File: src/rtl/regfile_stream_reader.sv
// Drains the coefficient register file onto a valid/ready stream, one word per entry.
// Define READER_REVERSE_EN to drain from entry DEPTH-1 down to entry 0.
module regfile_stream_reader #(
    parameter int WIDTH = 32,
    parameter int DEPTH = 11
) (
    input  logic             clk,
    input  logic             reset,
    input  logic             start,
    output logic             busy,
    output logic             done,
    output logic [DEPTH-1:0] rsel,
    input  logic [WIDTH-1:0] rdata,
    output logic [WIDTH-1:0] m_data,
    output logic [3:0]       m_index,
    output logic             m_last,
    output logic             m_valid,
    input  logic             m_ready
);

    typedef enum logic [1:0] {
        IDLE = 2'd0,
        READ = 2'd1,
        SEND = 2'd2
    } state_t;

`ifdef READER_REVERSE_EN
    localparam logic [3:0] FIRST_IDX = 4'(DEPTH - 1);
    localparam logic [3:0] LAST_IDX  = 4'd0;
`else
    localparam logic [3:0] FIRST_IDX = 4'd0;
    localparam logic [3:0] LAST_IDX  = 4'(DEPTH - 1);
`endif

    state_t           state_q, state_d;
    logic [3:0]       idx_q, idx_d;
    logic [DEPTH-1:0] rsel_q, rsel_d;
    logic [WIDTH-1:0] m_data_q, m_data_d;
    logic [3:0]       m_index_q, m_index_d;
    logic             m_last_q, m_last_d;
    logic             m_valid_q, m_valid_d;
    logic             busy_q, busy_d;
    logic             done_q, done_d;
    logic [3:0]       next_idx;

    function automatic logic [DEPTH-1:0] onehot(input logic [3:0] i);
        logic [DEPTH-1:0] r;
        r = '0;
        for (int k = 0; k < DEPTH; k++) begin
            r[k] = (i == 4'(k));
        end
        return r;
    endfunction

`ifdef READER_REVERSE_EN
    assign next_idx = idx_q - 4'd1;
`else
    assign next_idx = idx_q + 4'd1;
`endif

    always_comb begin
        state_d   = state_q;
        idx_d     = idx_q;
        rsel_d    = rsel_q;
        m_data_d  = m_data_q;
        m_index_d = m_index_q;
        m_last_d  = m_last_q;
        m_valid_d = m_valid_q;
        busy_d    = busy_q;
        done_d    = 1'b0;

        case (state_q)
            IDLE: begin
                rsel_d    = '0;
                m_valid_d = 1'b0;
                if (start) begin
                    state_d = READ;
                    idx_d   = FIRST_IDX;
                    rsel_d  = onehot(FIRST_IDX);
                    busy_d  = 1'b1;
                end
            end
            // rsel is registered, so rdata already reflects the selected entry here
            READ: begin
                m_data_d  = rdata;
                m_index_d = idx_q;
                m_last_d  = (idx_q == LAST_IDX);
                m_valid_d = 1'b1;
                rsel_d    = '0;
                state_d   = SEND;
            end
            SEND: begin
                if (m_valid_q && m_ready) begin
                    m_valid_d = 1'b0;
                    if (m_last_q) begin
                        state_d = IDLE;
                        busy_d  = 1'b0;
                        done_d  = 1'b1;
                    end else begin
                        idx_d   = next_idx;
                        rsel_d  = onehot(next_idx);
                        state_d = READ;
                    end
                end
            end
            default: begin
                state_d   = IDLE;
                rsel_d    = '0;
                m_valid_d = 1'b0;
                busy_d    = 1'b0;
            end
        endcase
    end

    always_ff @(posedge clk) begin
        if (reset) begin
            state_q   <= IDLE;
            idx_q     <= '0;
            rsel_q    <= '0;
            m_data_q  <= '0;
            m_index_q <= '0;
            m_last_q  <= 1'b0;
            m_valid_q <= 1'b0;
            busy_q    <= 1'b0;
            done_q    <= 1'b0;
        end else begin
            state_q   <= state_d;
            idx_q     <= idx_d;
            rsel_q    <= rsel_d;
            m_data_q  <= m_data_d;
            m_index_q <= m_index_d;
            m_last_q  <= m_last_d;
            m_valid_q <= m_valid_d;
            busy_q    <= busy_d;
            done_q    <= done_d;
        end
    end

    assign rsel    = rsel_q;
    assign m_data  = m_data_q;
    assign m_index = m_index_q;
    assign m_last  = m_last_q;
    assign m_valid = m_valid_q;
    assign busy    = busy_q;
    assign done    = done_q;

endmodule

File: config.mk
export PLATFORM = asap7
export DESIGN_NAME = regfile_stream_reader
export DESIGN_NICKNAME = d
export VERILOG_FILES = /design/src/rtl/regfile_stream_reader.sv
export SDC_FILE = /design/constraint.sdc
export NUM_CORES = 1
export LEC_CHECK = 0
export BUFFER_PORTS_ARGS = -buffer_cell BUFx2_ASAP7_75t_R
export CAP_MARGIN = 5
export CORE_ASPECT_RATIO = 0.9
export CORE_MARGIN = 2
export CORE_UTILIZATION = 40
export CORNER = BC
export CTS_CLUSTER_SIZE = 14
export DETAILED_ROUTE_END_ITERATION = 12
export GPL_TIMING_DRIVEN = 0
export PLACE_DENSITY = 0.66
export RECOVER_POWER = 25
export SYNTH_ARGS = -nofsm -noshare
export SYNTH_HDL_FRONTEND = slang
export SYNTH_SLANG_ARGS = --single-unit
File: constraint.sdc
# times in ps, capacitances in fF
create_clock -name clk -period 200 [get_ports clk]
set_clock_uncertainty 20 [all_clocks]
set_input_delay 40 -clock clk [delete_from_list [all_inputs] [get_ports clk]]
set_output_delay 40 -clock clk [all_outputs]
set_load 5 [all_outputs]
==> results_tabular.tex, run 1 <==
\begin{tabular}{lr}
\hline
Metric & Value \\
\hline
\multicolumn{2}{l}{\textbf{Logic synthesis}} \\
\quad Number of instances in the synthesized netlist & 287 \\
\quad Proportion of netlist area held by the largest area contributor & 45.8\% \\
\quad Ranking of synthesized cells by area & DFFHQNx1, OA211x2, OR3x1 \\
\quad Synth warn & 1 \\
\quad Post-synthesis area per instance & 0.126 um2 \\
\quad Proportion of synthesized flip-flops having asynchronous set or reset & 0\% \\
\quad Distinct cell type count after synthesis & 29 \\
\quad Post-Syn Nets & 323 \\
\quad Count leader, synth & INVx1 \\
\quad Seq/Total Area, Yosys & 45.8\% \\
\quad Yosys reg bits & 57 \\
\quad Dominant synthesized flop cell & DFFHQNx1 \\
\quad Mapped Area & 36.3 um2 \\
\quad Biggest area consumer among synthesized cells & DFFHQNx1 \\
\quad Commonest cells post-synth & INVx1, DFFHQNx1, OR3x1 \\
\multicolumn{2}{l}{\textbf{Route}} \\
\quad M2 routed wirelength after detailed routing & 383 um \\
\quad Total vias in the final route & 2,969 \\
\quad Number of iterations in the first detailed-routing pass & 3 \\
\quad WL M4 & 121 um \\
\quad WL final & 906 um \\
\quad Residual antenna-violating net count after detailed routing & 0 \\
\quad DRT iter0 DRCs & 80 \\
\quad M3 wire length & 355 um \\
\quad Ratio of routed vias to standard cells & 6.54 \\
\quad Final routed DRC violation total & 0 \\
\quad Wire length per cell after detailed routing & 2.00 um \\
\multicolumn{2}{l}{\textbf{Critical path}} \\
\quad Critical path buffer and inverter count & 1 \\
\quad Critical Path Max Stage Delay & 56 ps \\
\quad Critical Setup Path Class & reg -> reg \\
\quad Crit path capture type & flip-flop \\
\quad Req. time, crit path & 214 ps \\
\quad Largest fanout of any net on the critical path & 10 \\
\quad Worst setup SP type & flip-flop \\
\quad Crit path DAT & 210 ps \\
\quad Cell-by-cell listing of the critical path & NAND2x1 -> BUFx2 -> OR5x1 -> AOI21x1 \\
\quad Critical-path top delay cell & DFFHQNx1 \\
\quad Delay-heaviest family, CP & simple AND/OR/NAND/NOR gates \\
\multicolumn{2}{l}{\textbf{Timing}} \\
\quad Post-route clock period utilization & 97.8\% \\
\quad Highest clock rate & 5.11 GHz \\
\quad Worst Hold Margin & 4.30 ps \\
\quad Max-Slew Margin vs Limit & 82.1\% \\
\quad Setup TNS & 0 ps \\
\quad Transition time at the pin with the least slew margin & 57.2 ps \\
\quad Setup violators final & 0 \\
\quad Count of pins over their slew limit & 0 \\
\quad Setup repair after global routing missed its margin & true \\
\quad Time the final worst path needs with I/O delays and setup & 196 ps \\
\quad Hold violation total from the final report & 0 \\
\multicolumn{2}{l}{\textbf{Power}} \\
\quad Max IR drop VDD & 6.89 mV \\
\quad PD cells & 23,700 nW/um2 \\
\quad Reported leakage power & 29.3 nW \\
\multicolumn{2}{l}{\textbf{CTS}} \\
\quad CTS HTree Levels & 3 \\
\quad CTS tree & built \\
\quad CTS max path bufs & 2 \\
\quad Inserted Clock Buffers & 9 \\
\quad Clock latency at the later pin of the worst-skew pair & 45 ps \\
\quad Total clock sinks & 57 \\
\quad Clock slew at the register clock pins of the worst setup and hold paths & 24 ps \\
\quad Number of cells upsized or downsized after cts & 0 \\
\quad Clock tree root driver cell & BUFx2 \\
\multicolumn{2}{l}{\textbf{Outcome}} \\
\quad Run status & finished clean \\
\multicolumn{2}{l}{\textbf{Cells and area}} \\
\quad Filler cells & 518 \\
\quad Post-route insts no fill & 454 \\
\quad Antenna diodes & 0 \\
\quad Nets & 421 \\
\quad Fin area & 46.7 um2 \\
\quad Utilization after layout & 54.1\% \\
\quad Synth-to-Final Area Change & 28.7\% \\
\quad Share of cells above drive strength 1 & 46.9\% \\
\multicolumn{2}{l}{\textbf{Place}} \\
\quad HPWL Detailed & 686 um \\
\quad GP Congestion & 0.524 \\
\quad Cell total after placement & 436 \\
\quad Placed cell area & 44.4 um2 \\
\quad Number of buffers added on ports & 85 \\
\multicolumn{2}{l}{\textbf{Flow run}} \\
\quad Max Cap Viol & 0 \\
\multicolumn{2}{l}{\textbf{Global routing}} \\
\quad Maximum number of pins on one net before global-route repair & 11 \\
\quad Total overflow reported by the global router & 0 \\
\quad Aggregate global-route resource usage & 5.87\% \\
\quad First-pass GRT wire length & 1380 um \\
\quad Via count of the first global-routing pass & 2,680 \\
\multicolumn{2}{l}{\textbf{Floorplan}} \\
\quad Die footprint & 183 um2 \\
\quad Height of the die & 13.0 um \\
\quad Floorplan row count & 32 \\
\quad Initial cell density of the core & 42.1\% \\
\quad Core box area & 86.3 um2 \\
\quad I/O pins & 87 \\
\quad Chip Width & 14.0 um \\
\multicolumn{2}{l}{\textbf{Min path}} \\
\quad HP Class & in -> reg \\
\hline
\end{tabular}
[logic make-up (layout without fill, tap and decap cells)]
kind of cell | Yosys count | in the layout | synth area share, %
buffers and inverters | 84 | 187 | 12.4
and+or+nand+nor | 81 | 81 | 21.1
DFF | 57 | 57 | 45.8
AOI/OAI and AO/OA | 65 | 65 | 20.7
[stage by stage]
step	power [W]	setup slack (ps)
after floorplan	0.000633	11.0
after global placement	0.000690	8.46
after detailed placement	0.000691	8.06
after CTS	0.00111	5.36
after global routing	0.00114	-1.96
final	0.00111	4.36
[timing repair]
action                     4_1_cts  5_1_grt
hold buffers                     1        0
hold endpoints to repair         3        0
setup buffers                    1        0
setup endpoints to repair        1        3
[worst min-delay path, stage by stage]
cell,delay [ps]
BUFx2,10
BUFx2,16
OR3x1,12
INVx1,5
[sequential cells by signal, summed over array words and instances, names as in the netlist, 2 cells and up]
register,flops
idx_q,4
m_index,4
state_q,2
rsel,11
m_data,32
[worst paths after layout]
path | depth (start not counted) | end | slack, ps | from
worst max-delay path | 4 | rsel[5] | 4 | state_q[0]
worst min-delay path | 4 | done | 4 | reset
worst max register to register | 4 | rsel[5] | 4 | state_q[0]
worst min register to register | 1 | rsel[0] | 21 | rsel[0]
[per-layer routing]
| layer | track usage [%] | share of wire (%) | up-vias |
|---|---|---|---|
| M7 | 0 | 0 | - |
| M5 | 1.79 | 5.1 | 2 |
| M4 | 3.78 | 13 | 47 |
| M3 | 9.41 | 39 | 207 |
| M1 | - | - | 1179 |
| M2 | 14.0 | 42 | 1534 |
| M6 | 0 | 0 | 0 |
[layout by cell type (no fill, tap or decap), drive strengths merged]
master,count
AND5,3
OA21,6
NOR2,5
AO221,1
AO21,5
AO32,2
AOI211,2
AND2,2
AND3,6
OAI21,1
OR4,5
OR2,1
OR3,48
AOI21,8
DFFHQN,57
BUF,125
OA211,40
OR5,5
NAND2,5
AND4,1
INV,62
[cell type report]
cell class | instances | area (um2) | share of cell area [%]
plain buffers | 23 | 1.79 | 3.84
clock buffers | 15 | 2.11 | 4.53
clock inverters | 1 | 0.0729 | 0.156
inverters | 61 | 2.71 | 5.81
multi-input cells | 146 | 15.2 | 32.5
flip-flops and latches | 57 | 16.6 | 35.6
well taps | 64 | 1.87 | 4.00
repair buffers | 87 | 6.36 | 13.6
[power breakdown]
group / switching (W) / total [W] / internal [W]
logic: 0.000116 / 0.000201 / 0.0000851
clock network: 0.000170 / 0.000434 / 0.000263
registers: 0.00000868 / 0.000473 / 0.000464
(Power assumes the default switching activity.)
==> inputs of run 2 (changes only) <==
HOLD_SLACK_MARGIN = 10.0   (was default)
==> run 2 against run 1 <==
  * Cell area is 5.1% higher
  * Fmax decreased by 0.29%
  * Die area unchanged
  * Core utilization up 2.8 points
  * Sequential share of layout area shrank 1.7 points
  * Largest cell class unchanged
  * Global-route usage grew 0.18 points
  * Worst hold slack better by 6.9 ps
  * Final cell count grew 7.3%
  * Largest power group unchanged
  * Worst setup slack worse by 0.57 ps
  * First-iteration DRC count is 14% lower
  * Critical path depth did not move
  * Wire length is 3.8% higher
==> results_tabular.tex, run 2 (synthesized netlist as in run 1, its figures left out) <==
\begin{tabular}{lr}
\hline
Metric & Value \\
\hline
\multicolumn{2}{l}{\textbf{Critical path}} \\
\quad Critical Setup Path Class & reg -> reg \\
\quad Launch instance of the worst register-to-register path & state\_q[0] \\
\quad Largest fanout of any net on the critical path & 10 (unchanged) \\
\quad Crit path DAT & 210 ps (about the same) \\
\quad Crit path capture type & flip-flop \\
\quad Req. time, crit path & 214 ps (about the same) \\
\quad Flop-to-flop setup slack & 4 ps (about the same) \\
\quad Worst reg2reg path depth & 4 (unchanged) \\
\quad Worst setup SP type & flip-flop \\
\quad Endpoint of the most critical register-to-register path & rsel[5] \\
\multicolumn{2}{l}{\textbf{Place}} \\
\quad GP Congestion & 0.524 (unchanged) \\
\quad HPWL Detailed & 686 um (unchanged) \\
\quad Number of buffers added on ports & 85 (unchanged) \\
\quad Placed cell area & 44.4 um2 (unchanged) \\
\multicolumn{2}{l}{\textbf{Timing}} \\
\quad Max-Slew Margin vs Limit & 81.8\% (-0.36 points) \\
\quad Setup TNS & 0 ps (unchanged) \\
\quad Count of pins over their slew limit & 0 (unchanged) \\
\quad Hold violation total from the final report & 0 (unchanged) \\
\quad Highest clock rate & 5.10 GHz (-0.29\%) \\
\quad Setup repair after global routing missed its margin & true \\
\quad Post-route clock period utilization & 98.1\% (+0.28 points) \\
\quad Setup violators final & 0 (unchanged) \\
\quad Time the final worst path needs with I/O delays and setup & 196 ps (+0.567 ps) \\
\quad Transition time at the pin with the least slew margin & 58.4 ps (+1.16 ps) \\
\multicolumn{2}{l}{\textbf{Floorplan}} \\
\quad Floorplan row count & 32 (unchanged) \\
\quad Chip Width & 14.0 um (unchanged) \\
\quad Height of the die & 13.0 um (unchanged) \\
\quad Initial cell density of the core & 42.1\% (unchanged) \\
\quad I/O pins & 87 (unchanged) \\
\quad Core box area & 86.3 um2 (unchanged) \\
\quad Die footprint & 183 um2 (unchanged) \\
\multicolumn{2}{l}{\textbf{CTS}} \\
\quad Inserted Clock Buffers & 9 (unchanged) \\
\quad Clock latency at the later pin of the worst-skew pair & 45 ps (about the same) \\
\quad CTS tree & built \\
\quad Clock tree root driver cell & BUFx2 \\
\quad CTS max path bufs & 2 (unchanged) \\
\quad Total clock sinks & 57 (unchanged) \\
\quad Clock slew at the register clock pins of the worst setup and hold paths & 21 ps (-2 ps) \\
\quad CTS HTree Levels & 3 (unchanged) \\
\multicolumn{2}{l}{\textbf{Cells and area}} \\
\quad Utilization after layout & 56.9\% (+2.8 points) \\
\quad Filler cells & 496 (-4.2\%) \\
\quad Most used cells in the layout excluding fill and tap cells & BUFx2, INVx1, DFFHQNx1 \\
\quad Antenna diodes & 0 (unchanged) \\
\quad Fin area & 49.1 um2 (+5.1\%) \\
\quad Commonest non-fill, non-tap cell in the layout & BUFx2 \\
\quad Synth-to-Final Area Change & 35.3\% \\
\quad Share of cells above drive strength 1 & 51.1\% (+4.1 points) \\
\quad Largest register FFs & 32 (unchanged) \\
\quad Nets & 454 (+7.8\%) \\
\multicolumn{2}{l}{\textbf{Outcome}} \\
\quad Run status & finished clean \\
\multicolumn{2}{l}{\textbf{Global routing}} \\
\quad First-pass GRT wire length & 1430 um (+3.5\%) \\
\quad Via count of the first global-routing pass & 2,797 (+4.4\%) \\
\quad Aggregate global-route resource usage & 6.05\% (+0.18 points) \\
\quad Maximum number of pins on one net before global-route repair & 11 (unchanged) \\
\quad Total overflow reported by the global router & 0 (unchanged) \\
\multicolumn{2}{l}{\textbf{Min path}} \\
\quad Number of instances on the worst hold path & 3 (-1) \\
\quad Source of the worst hold timing path & rdata[29] \\
\quad HP Class & in -> reg \\
\quad Worst hold path endpoint & m\_data[29] \\
\multicolumn{2}{l}{\textbf{Route}} \\
\quad WL final & 940 um (+3.8\%) \\
\quad Total vias in the final route & 3,091 (+4.1\%) \\
\quad Final routed DRC violation total & 0 (unchanged) \\
\quad Wire length per cell after detailed routing & 1.93 um (-3.3\%) \\
\quad Ratio of routed vias to standard cells & 6.35 (-2.9\%) \\
\quad Number of iterations in the first detailed-routing pass & 3 (unchanged) \\
\quad Residual antenna-violating net count after detailed routing & 0 (unchanged) \\
\quad DRT iter0 DRCs & 69 (-14\%) \\
\multicolumn{2}{l}{\textbf{Power}} \\
\quad Max IR drop VDD & 6.85 mV (-0.66\%) \\
\quad Reported leakage power & 30.8 nW (+4.9\%) \\
\quad PD cells & 22,800 nW/um2 (-3.8\%) \\
\multicolumn{2}{l}{\textbf{Flow run}} \\
\quad Max Cap Viol & 0 (unchanged) \\
\hline
\end{tabular}
==> run 2: metrics by stage <==
step / total power [W] / setup slack (ps) / std cells / hold slack, ps
after global placement: 0.000690 / 8.46 / 436 / 20.5
final: 0.00112 / 3.79 / 487 / 11.2
after global routing: 0.00115 / -1.95 / 487 / 10.2
after detailed placement: 0.000691 / 8.06 / 436 / 21.1
after floorplan: 0.000633 / 11.0 / 287 / 19.0
after CTS: 0.00112 / 5.37 / 478 / 10.0
==> run 2: repair_timing <==
action | in CTS | in global routing
setup buffers | 1 | 0
hold buffers | 25 | 9
setup endpoints to repair | 1 | 3
resized for setup | 0 | 0
hold endpoints to repair | 26 | 9
==> run 2: how the worst max path moves through the flow <==
stage	startpoint	end	slack, ps	cells past startpoint
CTS	state_q[0]	rsel[10]	5	4
finish	state_q[0]	rsel[5]	4	4
floorplan	m_valid	rsel[4]	11	4
global route	state_q[0]	rsel[10]	-2	4
detailed placement	state_q[0]	rsel[2]	8	4
global placement	state_q[0]	rsel[2]	8	4
==> run 2: critical path, stage by stage, from the launching register on <==
cell      delay, ps
DFFHQNx1         56
NAND2x1          30
BUFx2            32
OR5x1            36
AOI21x1          10
==> run 2: final cells by class <==
type                            instances  area [um2]  share of cell area, %
Buffer                                 23        1.79                   3.65
Tap cell                               64        1.87                   3.80
Timing Repair Buffer                  120        8.76                   17.8
Clock buffer                           15        2.11                   4.30
Inverter                               61        2.71                   5.52
Sequential cell                        57        16.6                   33.8
Multi-Input combinational cell        146        15.2                   30.9
Clock inverter                          1      0.0729                  0.148
==> run 2: where the power goes <==
part / switching [W] / internal, W
Sequential: 0.00000873 / 0.000464
Clock: 0.000168 / 0.000263
Combinational: 0.000120 / 0.0000958
==> run 2: layer usage <==
metal	track usage (%)	routed length, um	vias to the layer above
M2	14.4	401	1596
M6	0	0	0
M7	0	0	-
M5	1.68	42	0
M3	10.1	380	208
M1	-	-	1245
M4	3.63	116	42
==> inputs of run 3 (changes only) <==
CORE_UTILIZATION = 25   (was 40)
PLACE_DENSITY = default   (was 0.66)
==> run 3 against run 2 <==
  * Final cell count rose by 4.1%
  * First-iteration DRC count rose by 38%
  * Sequential share of layout area fell by 0.49 points
  * Power rose by 2.5%
  * Non-clock buffer count rose by 2
  * Count of clock-buffer cells in the layout fell by 1
  * Clock power rose by 5.8%
  * Wire length rose by 5.7%
  * Global-route usage fell by 1.4 points
  * Sequential cell count did not move
  * Critical path type is now reg -> out
  * Largest cell class unchanged
==> results_tabular.tex, run 3 (synthesized netlist as in run 1, its figures left out) <==
\begin{tabular}{lr}
\hline
Metric & Value \\
\hline
\multicolumn{2}{l}{\textbf{Place}} \\
\quad GP Congestion & 0.540 (+3.1\%) \\
\quad Pre-CTS setup slack & 4.49 ps (-3.57 ps) \\
\quad HPWL Detailed & 738 um (+7.5\%) \\
\quad Number of buffers added on ports & 85 (unchanged) \\
\multicolumn{2}{l}{\textbf{Cells and area}} \\
\quad Synth-to-Final Area Change & 37.4\% \\
\quad Area of the multi-input gates & 15.2 um2 (unchanged) \\
\quad Filler cells & 677 (+36\%) \\
\quad Largest register FFs & 32 (unchanged) \\
\quad Register Area & 16.6 um2 (about the same) \\
\quad Nets & 456 (+0.44\%) \\
\quad Share of cells above drive strength 1 & 51.5\% (+0.47 points) \\
\quad Commonest non-fill, non-tap cell in the layout & BUFx2 \\
\quad Antenna diodes & 0 (unchanged) \\
\quad Most used cells in the layout excluding fill and tap cells & BUFx2, INVx1, DFFHQNx1 \\
\multicolumn{2}{l}{\textbf{Floorplan}} \\
\quad I/O pins & 87 (unchanged) \\
\quad Chip Width & 16.7 um (+19\%) \\
\quad Core box area & 140 um2 (+62\%) \\
\quad Floorplan row count & 41 (+28\%) \\
\quad Initial cell density of the core & 26.0\% (-16 points) \\
\quad Height of the die & 15.4 um (+18\%) \\
\quad Die footprint & 258 um2 (+41\%) \\
\multicolumn{2}{l}{\textbf{Timing}} \\
\quad Post-route clock period utilization & 95.5\% (-2.6 points) \\
\quad Worst Hold Margin & 18.6 ps (+7.49 ps) \\
\quad Max-Slew Margin vs Limit & 82.7\% (+0.92 points) \\
\quad Count of pins over their slew limit & 0 (unchanged) \\
\quad Highest clock rate & 5.24 GHz (+2.8\%) \\
\quad Setup violators final & 0 (unchanged) \\
\quad Transition time at the pin with the least slew margin & 55.4 ps (-2.94 ps) \\
\quad Setup repair after global routing missed its margin & false \\
\quad Time the final worst path needs with I/O delays and setup & 191 ps (-5.27 ps) \\
\quad Hold violation total from the final report & 0 (unchanged) \\
\quad Minimum setup slack in the final design & 9.06 ps (+5.27 ps) \\
\quad Setup TNS & 0 ps (unchanged) \\
\multicolumn{2}{l}{\textbf{Route}} \\
\quad WL final & 994 um (+5.7\%) \\
\quad Ratio of routed vias to standard cells & 6.16 (-3.0\%) \\
\quad Final routed DRC violation total & 0 (unchanged) \\
\quad DRT iter0 DRCs & 95 (+38\%) \\
\quad Total vias in the final route & 3,122 (+1.0\%) \\
\quad Number of iterations in the first detailed-routing pass & 4 (+1) \\
\quad Wire length per cell after detailed routing & 1.96 um (+1.6\%) \\
\quad Residual antenna-violating net count after detailed routing & 0 (unchanged) \\
\multicolumn{2}{l}{\textbf{Critical path}} \\
\quad Crit path capture type & output port \\
\quad Critical-path top delay cell & DFFHQNx1 \\
\quad Critical Setup Path Class & reg -> out \\
\quad Delay-heaviest family, CP & flip-flops \\
\quad Worst setup SP type & flip-flop \\
\quad Critical path buffer and inverter count & 2 (+1) \\
\quad Req. time, crit path & 140 ps (-74 ps) \\
\quad Critical Path Max Stage Delay & 48 ps (-8 ps) \\
\quad Cell-by-cell listing of the critical path & INVx2 -> BUFx2 \\
\quad Crit path DAT & 131 ps (-79 ps) \\
\quad Largest fanout of any net on the critical path & 5 (-5) \\
\multicolumn{2}{l}{\textbf{Global routing}} \\
\quad Aggregate global-route resource usage & 4.61\% (-1.4 points) \\
\quad Total overflow reported by the global router & 0 (unchanged) \\
\quad Via count of the first global-routing pass & 2,810 (+0.46\%) \\
\quad First-pass GRT wire length & 1530 um (+7.3\%) \\
\quad Maximum number of pins on one net before global-route repair & 11 (unchanged) \\
\multicolumn{2}{l}{\textbf{Outcome}} \\
\quad Run status & finished clean \\
\multicolumn{2}{l}{\textbf{CTS}} \\
\quad CTS tree & built \\
\quad Clock slew at the register clock pins of the worst setup and hold paths & 15 ps (-6 ps) \\
\quad Total clock sinks & 57 (unchanged) \\
\quad CTS max path bufs & 2 (unchanged) \\
\quad Clock latency at the later pin of the worst-skew pair & 45 ps (about the same) \\
\quad Clock tree root driver cell & BUFx4 \\
\quad Inserted Clock Buffers & 9 (unchanged) \\
\quad CTS HTree Levels & 3 (unchanged) \\
\multicolumn{2}{l}{\textbf{Power}} \\
\quad PD cells & 23,000 nW/um2 (+0.99\%) \\
\quad Reported leakage power & 31.0 nW (+0.69\%) \\
\quad Max IR drop VDD & 7.64 mV (+12\%) \\
\multicolumn{2}{l}{\textbf{Min path}} \\
\quad HP Class & in -> reg \\
\multicolumn{2}{l}{\textbf{Flow run}} \\
\quad Max Cap Viol & 0 (unchanged) \\
\hline
\end{tabular}
[run 3: cell count changes in the layout (fill, tap and decap cells not counted)]
cell	before	now
INVx3	2	3
BUFx2	147	142
BUFx12	1	3
BUFx24	2	1
BUFx4f	3	0
DFFHQNx2	0	1
DFFHQNx1	57	56
BUFx4	0	9
BUFx3	4	3
[run 3: tightest hold or removal path, stage by stage]
cell and delay (ps):
BUFx2 11, BUFx2 13, NAND2x1 8, AO21x1 15
NOR2x1 7
[run 3: what timing repair did]
item | in CTS | in global routing
gates resized for setup | 0 | 1
hold buffers | 36 | 0
endpoints found under the setup margin | 1 | 4
setup buffers | 1 | 0
hold endpoints to repair | 36 | 0
[run 3: final cells by class]
class | count | area share [%]
buffer | 23 | 3.57
clock buffer | 14 | 4.27
clock inverter | 2 | 0.292
tap | 82 | 4.79
sequential | 57 | 33.4
inverter | 61 | 5.44
multi-input combinational | 146 | 30.4
timing repair buffer | 122 | 17.9
[run 3: routing by layer]
metal	wire [um]	share of wire, %	track usage (%)
M2	420	42	10.7
M3	417	42	7.93
M4	107	11	2.46
M5	48	4.8	1.65
M6	0	0	0
M7	0	0	0
[run 3: final timing paths]
check | from | end | slack (ps) | depth (start not counted)
worst max-delay path | m_last | m_last | 9 | 2
worst max register to register | state_q[0] | rsel[0] | 10 | 5
worst min-delay path | start | state_q[0] | 19 | 5
worst min register to register | rsel[0] | rsel[0] | 22 | 1
[run 3: stage by stage]
step | total power, W | utilization (%) | instances | area (um2)
floorplan | 0.000633 | - | 287 | 36.3
detailed placement | 0.000692 | 32.1 | 454 | 44.9
global placement | 0.000691 | 32.1 | 454 | 44.9
finish | 0.00115 | 35.7 | 507 | 49.9
global route | 0.00118 | 35.7 | 507 | 49.9
CTS | 0.00116 | 35.7 | 507 | 49.9
[run 3: where the power goes]
part / switching [W] / leakage, nW / internal (W)
clock network: 0.000172 / 1.97 / 0.000285
registers: 0.00000872 / 9.35 / 0.000467
logic: 0.000121 / 19.6 / 0.0000962
total: 0.000302 / 31.0 / 0.000848
